==> src/rtl/hififo_test_seq.sv <==
// PIO-configured traffic sequencer for the hififo channel pair: emits a counting
// pattern to tpc, loops fpc words back to tpc, or checks fpc words against a count.
module hififo_test_seq #(
    parameter logic [12:0] ADDR_BASE = 13'd16,
    parameter int          CNT_W     = 32
) (
    input  logic             clock,
    input  logic             reset,
    input  logic             pio_write_valid,
    input  logic [63:0]      pio_write_data,
    input  logic [12:0]      pio_address,
    output logic [63:0]      tpc_data,
    output logic             tpc_write,
    input  logic             tpc_ready,
    input  logic [63:0]      fpc_data,
    output logic             fpc_read,
    input  logic             fpc_empty,
    output logic             busy,
    output logic [CNT_W-1:0] words_done,
    output logic [CNT_W-1:0] error_count,
    output logic [3:0]       led
);

    typedef enum logic [1:0] {
        MODE_IDLE  = 2'd0,
        MODE_COUNT = 2'd1,
        MODE_LOOP  = 2'd2,
        MODE_CHECK = 2'd3
    } mode_t;

    typedef enum logic [1:0] {
        ST_IDLE = 2'd0,
        ST_RUN  = 2'd1,
        ST_DONE = 2'd2
    } state_t;

    localparam logic [12:0] ADDR_CTRL = ADDR_BASE;
    localparam logic [12:0] ADDR_LEN  = ADDR_BASE + 13'd1;
    localparam logic [12:0] ADDR_SEED = ADDR_BASE + 13'd2;
    localparam logic [12:0] ADDR_LED  = ADDR_BASE + 13'd3;

    state_t            state;
    mode_t             mode;
    logic [CNT_W-1:0]  length;
    logic [63:0]       seed;
    logic [63:0]       counter;

    logic sel_ctrl;
    logic sel_len;
    logic sel_seed;
    logic sel_led;
    logic at_length;
    logic active;
    logic count_issue;
    logic mismatch;

    assign sel_ctrl = pio_write_valid && (pio_address == ADDR_CTRL);
    assign sel_len  = pio_write_valid && (pio_address == ADDR_LEN);
    assign sel_seed = pio_write_valid && (pio_address == ADDR_SEED);
    assign sel_led  = pio_write_valid && (pio_address == ADDR_LED);

    // A CTRL write takes over the cycle, so no word moves while the run is being (re)started.
    assign at_length   = (length != '0) && (words_done == length);
    assign active      = (state == ST_RUN) && !sel_ctrl && !at_length;
    assign count_issue = active && (mode == MODE_COUNT) && tpc_ready;
    assign fpc_read    = active && !fpc_empty &&
                         (((mode == MODE_LOOP) && tpc_ready) || (mode == MODE_CHECK));
    assign mismatch    = (fpc_data != counter);
    assign busy        = (state == ST_RUN);

    always_ff @(posedge clock or posedge reset) begin
        if (reset) begin
            state       <= ST_IDLE;
            mode        <= MODE_IDLE;
            length      <= '0;
            seed        <= '0;
            counter     <= '0;
            led         <= 4'h5;
            tpc_write   <= 1'b0;
            tpc_data    <= '0;
            words_done  <= '0;
            error_count <= '0;
        end else begin
            tpc_write <= 1'b0;

            if (sel_len) begin
                length <= pio_write_data[CNT_W-1:0];
            end
            if (sel_seed) begin
                seed <= pio_write_data;
            end
            if (sel_led) begin
                led <= pio_write_data[3:0];
            end

            if (sel_ctrl) begin
                mode <= mode_t'(pio_write_data[1:0]);
                if (pio_write_data[1:0] != 2'd0) begin
                    counter     <= seed;
                    words_done  <= '0;
                    error_count <= '0;
                    state       <= ST_RUN;
                end else begin
                    state <= ST_IDLE;
                end
            end else begin
                case (state)
                    ST_RUN: begin
                        if (at_length) begin
                            state <= ST_DONE;
                        end else begin
                            if (count_issue) begin
                                tpc_write  <= 1'b1;
                                tpc_data   <= counter;
                                counter    <= counter + 64'd1;
                                words_done <= words_done + 1'b1;
                            end
                            if (fpc_read) begin
                                words_done <= words_done + 1'b1;
                                if (mode == MODE_LOOP) begin
                                    tpc_write <= 1'b1;
                                    tpc_data  <= fpc_data;
                                end
                                if (mode == MODE_CHECK) begin
                                    // The expected value follows the sequence, not the received word.
                                    counter <= counter + 64'd1;
                                    if (mismatch && (error_count != '1)) begin
                                        error_count <= error_count + 1'b1;
                                    end
                                end
                            end
                        end
                    end
                    default: begin
                    end
                endcase
            end
        end
    end

endmodule

==> config.mk <==
export PLATFORM = ihp-sg13g2
export DESIGN_NAME = hififo_test_seq
export DESIGN_NICKNAME = d
export VERILOG_FILES = /design/src/rtl/hififo_test_seq.sv
export SDC_FILE = /design/constraint.sdc
export NUM_CORES = 1
export LEC_CHECK = 0
export ABC_CLOCK_PERIOD_IN_PS = 9530
export BUFFER_PORTS_ARGS = -buffer_cell sg13g2_buf_4
export CAP_MARGIN = 30
export CORE_MARGIN = 25
export CORE_UTILIZATION = 50
export DETAILED_ROUTE_END_ITERATION = 16
export PLACE_DENSITY = 0.73
export SYNTH_ARGS = -nofsm -noshare
export SYNTH_HDL_FRONTEND = slang
export SYNTH_SLANG_ARGS = --single-unit
==> constraint.sdc <==
create_clock -name clock -period 9.53 [get_ports clock]
set_input_delay 1.906 -clock clock [delete_from_list [all_inputs] [get_ports clock]]
set_output_delay 1.906 -clock clock [all_outputs]
set_load 0.005 [all_outputs]
Yosys cells after proc, flatten, opt, wreduce, memory -nomap -nowiden
Index checks and enable logic that the tools add are counted.

storage, ports and cells
  register bits = 297
  latch bits = 0
  RAM bits = 0
  ROM bits = 0
  bits of input ports = 146
  output and inout bits = 135
  logic and storage cells = 90
  memories kept = 0

operators by class
  add/subtract/negate cells = 3
  multipliers = 0
  div/mod/pow operators = 0
  $lt $le $gt $ge = 0
  equal/unequal tests = 13
  shifts and indexed selects = 0
  multiplexer cells = 32
  bitwise gates (word level) = 2
  reduce and logical (&&, ||, !) cells = 30

operators with widths
  operator                                         count
  2-to-1 mux 64 bit                                10
  2-to-1 mux 32 bit                                12
  adder 32 x 1 -> 32 bit (second input constant)   2
  adder 64 x 1 -> 64 bit (second input constant)   1
  != test 64 bit                                   1
  == test 13 x 5 -> 1 bit (second input constant)  4
  == test 32 bit                                   1
  != test 32 bit (second input constant)           1
  nonzero test 32 bit                              1
  logical AND 1 bit                                13
  nonzero test 2 bit                               6
  2-to-1 mux 1 bit                                 7
  2-to-1 mux 2 bit                                 3
  AND reduction 3 bit                              2
  AND reduction 6 bit                              1
  == test 2 x 1 -> 1 bit (second input constant)   2
  == test 2 bit (second input constant)            2
  AND reduction 4 bit                              1
  logical NOT 1 bit                                3
  nonzero test 3 bit                               1
  != test 2 x 1 -> 1 bit (second input constant)   1
  != test 2 bit (second input constant)            1
  NOT 1 bit                                        2
  AND reduction 2 bit                              1
  logical OR 1 bit                                 1

Depth between registers and ports, before layout
Gate-level depths: netlist (run 1).

  depth after elaboration = 13
  mapped depth = 13
  mapped depth without buffers = 8

Worst setup path after synthesis (run 1)
Ideal clock, no wire load.

  path kind = input to output
  from = input pio_address[7]
  to = output fpc_read
  data arrival time = 2.616 ns
  required time = 7.624 ns
  path slack = 5.008 ns
  stages on the path = 6
  buffers on the path = 1
  cell sequence = nor4_1 -> and4_1 -> buf_2 -> a21oi_1 -> nand3_1 -> a21oi_1

between the ends
  word-level cells in the longest chain between the ends = 7

ends and longest elaborated chain
  item                            line  RTL
  start, declared                 11    input logic [12:0] pio_address,
  == test 13 x 5 -> 1 bit         57    assign sel_ctrl = pio_write_valid && (pio_address == ADDR_CTRL);
  logical AND 1 bit               57
  logical NOT 1 bit               64    assign active = (state == ST_RUN) && !sel_ctrl && !at_length;
  logical AND 1 bit (2 in a row)  64
  logical AND 1 bit (2 in a row)  66    assign fpc_read = active && !fpc_empty &&
  end, declared                   16    output logic fpc_read,

No other way between the ends.

Worst setup path in the final report (run 1)
  from = input pio_address[11]
  to = output fpc_read

Same word-level chain as after synthesis.

==> out/summary.txt, run 1 <==
outcome - completed
number of nets with antenna violations after detailed routing - 0
endpoint kind of the worst setup timing path - output port
synthesized area - 28600 um2
Final nets - 2135
fraction of final layout cells sized beyond drive strength 1 - 0.170
setup_tns - 0 ns
endpoint of the most critical register-to-register path - error_count[25]
count of cell types in the netlist - 35
min-delay src - seed[20]
mean instance size in the synthesized netlist - 17.3 um2
die width - 289 um
post-synth top area cell - sg13g2_dfrbpq_1
total half-perimeter wirelength after legalization and detailed placement - 56.6 mm
pin count of the biggest net entering global routing - 9
fraction of the yosys area taken by sequential cells - 0.510
reg2reg path depth - 12
power density over the cells - 82.5 nW/um2
top-count cell post-synth - sg13g2_dfrbpq_1
Tot GR Track Use - 0.104
drt drc - 0
Top Usage Layer GRT - Metal2
slew of the pin with the lowest slew margin - 0.643 ns
buffer count from post-CTS setup fixing - 0
peak ir drop on the vdd network - 0.00149 V
Max FO, Critical Path - 5
Area after DPL - 32300 um2
cell count after synthesis - 1654
area share of the largest cell type after synthesis - 0.510
number of non-filler instances in the completed layout - 1991
post-layout min period - 4.77 ns
type of the worst setup path - in2out
share of the clock period used by the worst path - 0.500
Metal3 track demand over resource in global routing - 0.188
maximum count of clock buffers along a single path - 3
Worst Hold Path Cells - 2
data arrival time at the worst-slack endpoint - 2.86 ns
Synth warnings - 1
first-pass GRT wire length - 102 mm
buffers added on ports - 280
endpoints failing setup - 0
Post-Synthesis Net Count - 1800
Area growth, synth to finish - 20.2%
HP Class - reg2reg
number of search-and-repair iterations in the first detailed-routing pass - 5
clock latency on the worst-skew pair - 0.31 ns
Slew HR - 0.744
Hold Crit Endpoint - counter[20]
routability congestion estimate - 0.589
final-layout fill cell count - 2810
root buf cell - sg13g2_buf_8
Metal4 capacity usage during global routing - 0.00429
final wirelength - 69.1 mm
area of the die - 83500 um2
pins over their fanout limit - 0
total instance count after detailed placement - 1940
Metal2 track demand over resource - 0.228
number of hold-repair buffers added at the cts stage - 0
number of well taps - 0
list of most frequent post-synthesis cells - 297 x sg13g2_dfrbpq_1, 148 x sg13g2_o21ai_1, 129 x sg13g2_inv_1
Routed WL per cell - 34.7 um
cell types occupying the most area after synthesis - sg13g2_dfrbpq_1 51%, sg13g2_mux2_1 5.7%, sg13g2_o21ai_1 4.7%
total via count after detailed routing - 13347
post-CTS resize count - 0
data required time at the worst endpoint - 7.62 ns
number of buffers created by CTS - 47
Final Hold Vio Count - 0
vias per cell - 6.70
critical path startpoint category - input port
Die H - 289 um
number of synthesized register bits - 297
clock sink count - 297
final slew viol count - 0
clock tree from TritonCTS - done
antenna cells - 0
unrepaired setup endpoints after global routing - false
Ports - 281
iteration-0 DRC count of the detailed router - 831
reg-to-reg critical path startpoint - counter[43]
P_leak - 1.58 uW
total number of placement rows - 62
vias in the first global route - 13359
achievable clock frequency - 210 MHz
CORE AREA - 55800 um2
clock-pin transition on the worst setup and hold timing paths - 0.03 ns
max-capacitance violation count - 0
worst clock skew on the final layout - 0.0117 ns
grt ovf - 0
Initial Util - 0.512
final design instance area without fill - 34300 um2
prevailing post-synth register cell - sg13g2_dfrbpq_1
number of H-tree levels - 3
number of antenna violations at the first check in global routing - 0
slack of the worst reg-to-reg path - 6.64 ns
[registers in the layout (all words and copies together) (netlist names)]
signal and flops:
counter 64, seed 64, tpc_data 64, error_count 32, length 32, words_done 32
led 4, mode 2, state 2, tpc_write 1
[critical path: stages]
cell,delay (ns)
sg13g2_buf_4,0.06
sg13g2_nor4_1,0.26
sg13g2_and4_1,0.22
sg13g2_a21oi_1,0.16
sg13g2_nand3_1,0.11
sg13g2_a21oi_1,0.06
sg13g2_buf_4,0.09
[layer usage]
metal	wire, um	vias up
Metal1	-	6645
Metal5	60	-
Metal2	31000	6211
Metal3	34800	483
Metal4	3230	8
[kinds of logic after synthesis]
logic type / Yosys count / share of synthesized area
AOI/OAI and AO/OA: 346 / 0.124
and+or+nand+nor: 520 / 0.169
xor gates and xnor gates: 128 / 0.0651
muxes: 89 / 0.0566
buffers and inverters: 274 / 0.0759
DFF: 297 / 0.510
[area by class of cell]
cell class              instances  area, um2  area share
repair buffers                431       5160       0.150
inverters                     129        702      0.0205
flip-flops and latches        297      14500       0.424
clock inverters                 1       5.44    0.000159
multi-input cells            1083      11800       0.345
clock buffers                  50       2070      0.0604
[cell usage in the layout (no fill, tap or decap), drive strengths merged, types with 57 or more instances in the layout]
cell	n
dfrbpq	297
a22oi	75
nand2	81
o21ai	148
nand3	65
xor2	57
nor2	104
inv	130
buf	481
a21oi	61
xnor2	71
mux2	89
[through the flow]
stage / total power (uW) / hold slack, ns / setup slack [ns] / utilization
CTS: 2830 / 0.292 / 4.77 / 0.615
finish: 2830 / 0.289 / 4.76 / 0.615
floorplan: 1730 / 0.262 / 2.41 / -
global route: 2890 / 0.309 / 4.64 / 0.615
global placement: 1780 / 0.273 / 4.82 / 0.578
detailed placement: 1780 / 0.287 / 4.77 / 0.578
[how the worst max path moves through the flow]
| stage | from | end | slack (ns) | depth (start not counted) |
|---|---|---|---|---|
| floorplan | reset | counter[0] | 2.41 | 1 |
| global placement | pio_address[7] | fpc_read | 4.82 | 7 |
| detailed placement | pio_address[11] | fpc_read | 4.77 | 7 |
| CTS | pio_address[11] | fpc_read | 4.77 | 7 |
| global route | pio_address[7] | fpc_read | 4.64 | 7 |
| finish | pio_address[11] | fpc_read | 4.76 | 7 |
[power by group]
part / internal (uW) / total [uW] / switching [uW]
combinational: 59.2 / 109 / 49.1
clock: 692 / 1060 / 365
sequential: 1650 / 1660 / 9.75
(Power assumes the default switching activity.)
==> run 2: changes to the inputs <==
--- a/config.mk
+++ b/config.mk
@@ -5,7 +5,7 @@
 export SDC_FILE = /design/constraint.sdc
 export NUM_CORES = 1
 export LEC_CHECK = 0
-export ABC_CLOCK_PERIOD_IN_PS = 9530
+export ABC_CLOCK_PERIOD_IN_PS = 4600
 export BUFFER_PORTS_ARGS = -buffer_cell sg13g2_buf_4
 export CAP_MARGIN = 30
 export CORE_MARGIN = 25
==> constraint.sdc (replaced) <==
create_clock -name clock -period 4.6 [get_ports clock]
set_input_delay 0.92 -clock clock [delete_from_list [all_inputs] [get_ports clock]]
set_output_delay 0.92 -clock clock [all_outputs]
set_load 0.005 [all_outputs]
==> out/summary.txt, run 2 (synthesis results as in run 1) <==
outcome - completed (unchanged)
fraction of final layout cells sized beyond drive strength 1 - 0.172 (was 0.170)
biggest regs - counter: 64 flops, seed: 64 flops, tpc_data: 64 flops (unchanged)
antenna cells - 0 (unchanged)
Slew HR - 0.755 (was 0.744)
cells along the critical path - buf_4, nor4_1, and4_1, a21oi_1, nand3_1, a21oi_1, buf_4 (unchanged)
most common cell after layout, fill and taps aside - sg13g2_dfrbpq_1 (unchanged)
number of H-tree levels - 3 (unchanged)
achievable clock frequency - 343 MHz
total via count after detailed routing - 13266 (was 13347)
vias per cell - 6.67 (was 6.70)
number of non-filler instances in the completed layout - 1989 (was 1991)
switching power share of the total - 0.150 (about the same)
Tot GR Track Use - 0.105 (was 0.104)
first-pass GRT wire length - 102 mm (about the same)
unrepaired setup endpoints after global routing - false (unchanged)
footprint of the multi-input gates - 11800 um2 (unchanged)
total number of placement rows - 62 (unchanged)
clock tree from TritonCTS - done (unchanged)
pin count of the biggest net entering global routing - 9 (unchanged)
Final Total Pwr - 5870 uW (was 2830 uW)
grt ovf - 0 (unchanged)
share of the clock period used by the worst path - 0.634
area occupied by registers - 14500 um2 (unchanged)
routability congestion estimate - 0.586 (was 0.589)
number of buffers created by CTS - 47 (unchanged)
drt drc - 0 (unchanged)
critical path startpoint category - input port (unchanged)
CP max stage delay - 0.26 ns (about the same)
clock-pin transition on the worst setup and hold timing paths - 0.02 ns (was 0.03 ns)
data arrival time at the worst-slack endpoint - 2.00 ns (was 2.86 ns)
final wirelength - 69.1 mm (about the same)
root buf cell - sg13g2_buf_8 (unchanged)
Final Hold Vio Count - 0 (unchanged)
Final nets - 2133 (was 2135)
final slew viol count - 0 (unchanged)
power density over the cells - 171 nW/um2 (was 82.5 nW/um2)
number of antenna violations at the first check in global routing - 0 (unchanged)
post-layout min period - 2.92 ns
buffer count from post-CTS setup fixing - 0 (unchanged)
CORE AREA - 55800 um2 (unchanged)
Max stage delay cell, worst path - sg13g2_nor4_1 (unchanged)
endpoint kind of the worst setup timing path - output port (unchanged)
type of the worst setup path - in2out (unchanged)
Routed WL per cell - 34.7 um (about the same)
HP Class - reg2reg (unchanged)
die width - 289 um (unchanged)
total instance count after detailed placement - 1938 (was 1940)
worst clock skew on the final layout - 0.0151 ns (was 0.0117 ns)
Ports - 281 (unchanged)
iteration-0 DRC count of the detailed router - 969 (was 831)
buffers added on ports - 280 (unchanged)
proportion of power drawn by the clock network - 0.374 (about the same)
most used cells in the layout excluding fill and tap cells - 297 x sg13g2_dfrbpq_1, 280 x sg13g2_buf_4, 148 x sg13g2_o21ai_1 (was 297 x sg13g2_dfrbpq_1, 280 x sg13g2_buf_4, 151 x sg13g2_buf_1)
max-capacitance violation count - 0 (unchanged)
Cell Int Power - 4980 uW (was 2410 uW)
Comb pwr share - 0.039 (was 0.038)
Area growth, synth to finish - 20.2% (about the same)
total half-perimeter wirelength after legalization and detailed placement - 56.8 mm (was 56.6 mm)
area of the die - 83500 um2 (unchanged)
pins over their fanout limit - 0 (unchanged)
number of search-and-repair iterations in the first detailed-routing pass - 5 (unchanged)
number of nets with antenna violations after detailed routing - 0 (unchanged)
number of hold-repair buffers added at the cts stage - 0 (unchanged)
slew of the pin with the lowest slew margin - 0.613 ns (was 0.643 ns)
vias in the first global route - 13439 (was 13359)
P_leak - 1.59 uW (was 1.58 uW)
peak ir drop on the vdd network - 0.00356 V (was 0.00149 V)
post-CTS resize count - 0 (unchanged)
number of well taps - 0 (unchanged)
Die H - 289 um (unchanged)
final-layout fill cell count - 2739 (was 2810)
data required time at the worst endpoint - 3.68 ns (was 7.62 ns)
Initial Util - 0.512 (unchanged)
Max FO, Critical Path - 6 (was 5)
sequential power share - 0.587 (was 0.588)
clock sink count - 297 (unchanged)
Switching Power - 883 uW (was 424 uW)
clock latency on the worst-skew pair - 0.31 ns (about the same)
endpoints failing setup - 0 (unchanged)
setup_tns - 0 ns (unchanged)
maximum count of clock buffers along a single path - 3 (unchanged)
-- run 2: changes by cell type in the layout (fill, tap and decap cells not counted) --
cell and delta:
sg13g2_buf_2 +2, sg13g2_inv_1 -1, sg13g2_buf_1 -4, sg13g2_inv_2 +1
-- run 2: metal layers --
| layer | routed length, um | track usage | share of wire |
|---|---|---|---|
| Metal2 | 31400 | 0.230 | 0.45 |
| Metal4 | 3270 | 0.00560 | 0.047 |
| Metal3 | 34400 | 0.187 | 0.50 |
| Metal5 | 47 | 0 | 0.00068 |
-- run 2: worst paths after layout --
kind,startpoint,to,slack (ns),cells after the start
min in group asynchronous,reset,led[2],0.92,2
worst min-delay path,led[0],led[0],0.29,2
worst max register to register,length[25],counter[35],1.84,12
worst max-delay path,pio_address[7],fpc_read,1.68,7
worst min register to register,led[0],led[0],0.29,2
max in group asynchronous,reset,tpc_data[2],2.46,8
-- run 2: power by group through the flow --
stage	Clock, uW	Sequential, uW	Combinational, uW
after global routing	2290	3450	246
final	2190	3450	228
after floorplan	0	3480	73.1
after CTS	2200	3450	229
after global placement	0	3470	225
after detailed placement	0	3470	228
-- run 2: area by class of cell --
type,instances,area share
sequential,297,0.424
multi-input combinational,1083,0.345
timing repair buffer,429,0.150
clock buffer,50,0.0604
inverter,129,0.0205
clock inverter,1,0.000159
-- run 2: stage by stage --
step | instance area [um2] | hold slack (ns) | util | worst slack (ns)
finish | 34300 | 0.290 | 0.615 | 1.68
CTS | 34300 | 0.288 | 0.615 | 1.65
global route | 34300 | 0.301 | 0.615 | 1.52
floorplan | 28600 | 0.262 | - | 0.941
global placement | 32200 | 0.274 | 0.578 | 1.55
detailed placement | 32200 | 0.280 | 0.578 | 1.45
-- run 2: critical path: cells and delay by family --
family | cells | cell delay [ns]
AND/OR/NAND/NOR | 3 | 0.65
AO/OA/AOI/OAI | 2 | 0.28
buffers and inverters | 2 | 0.16
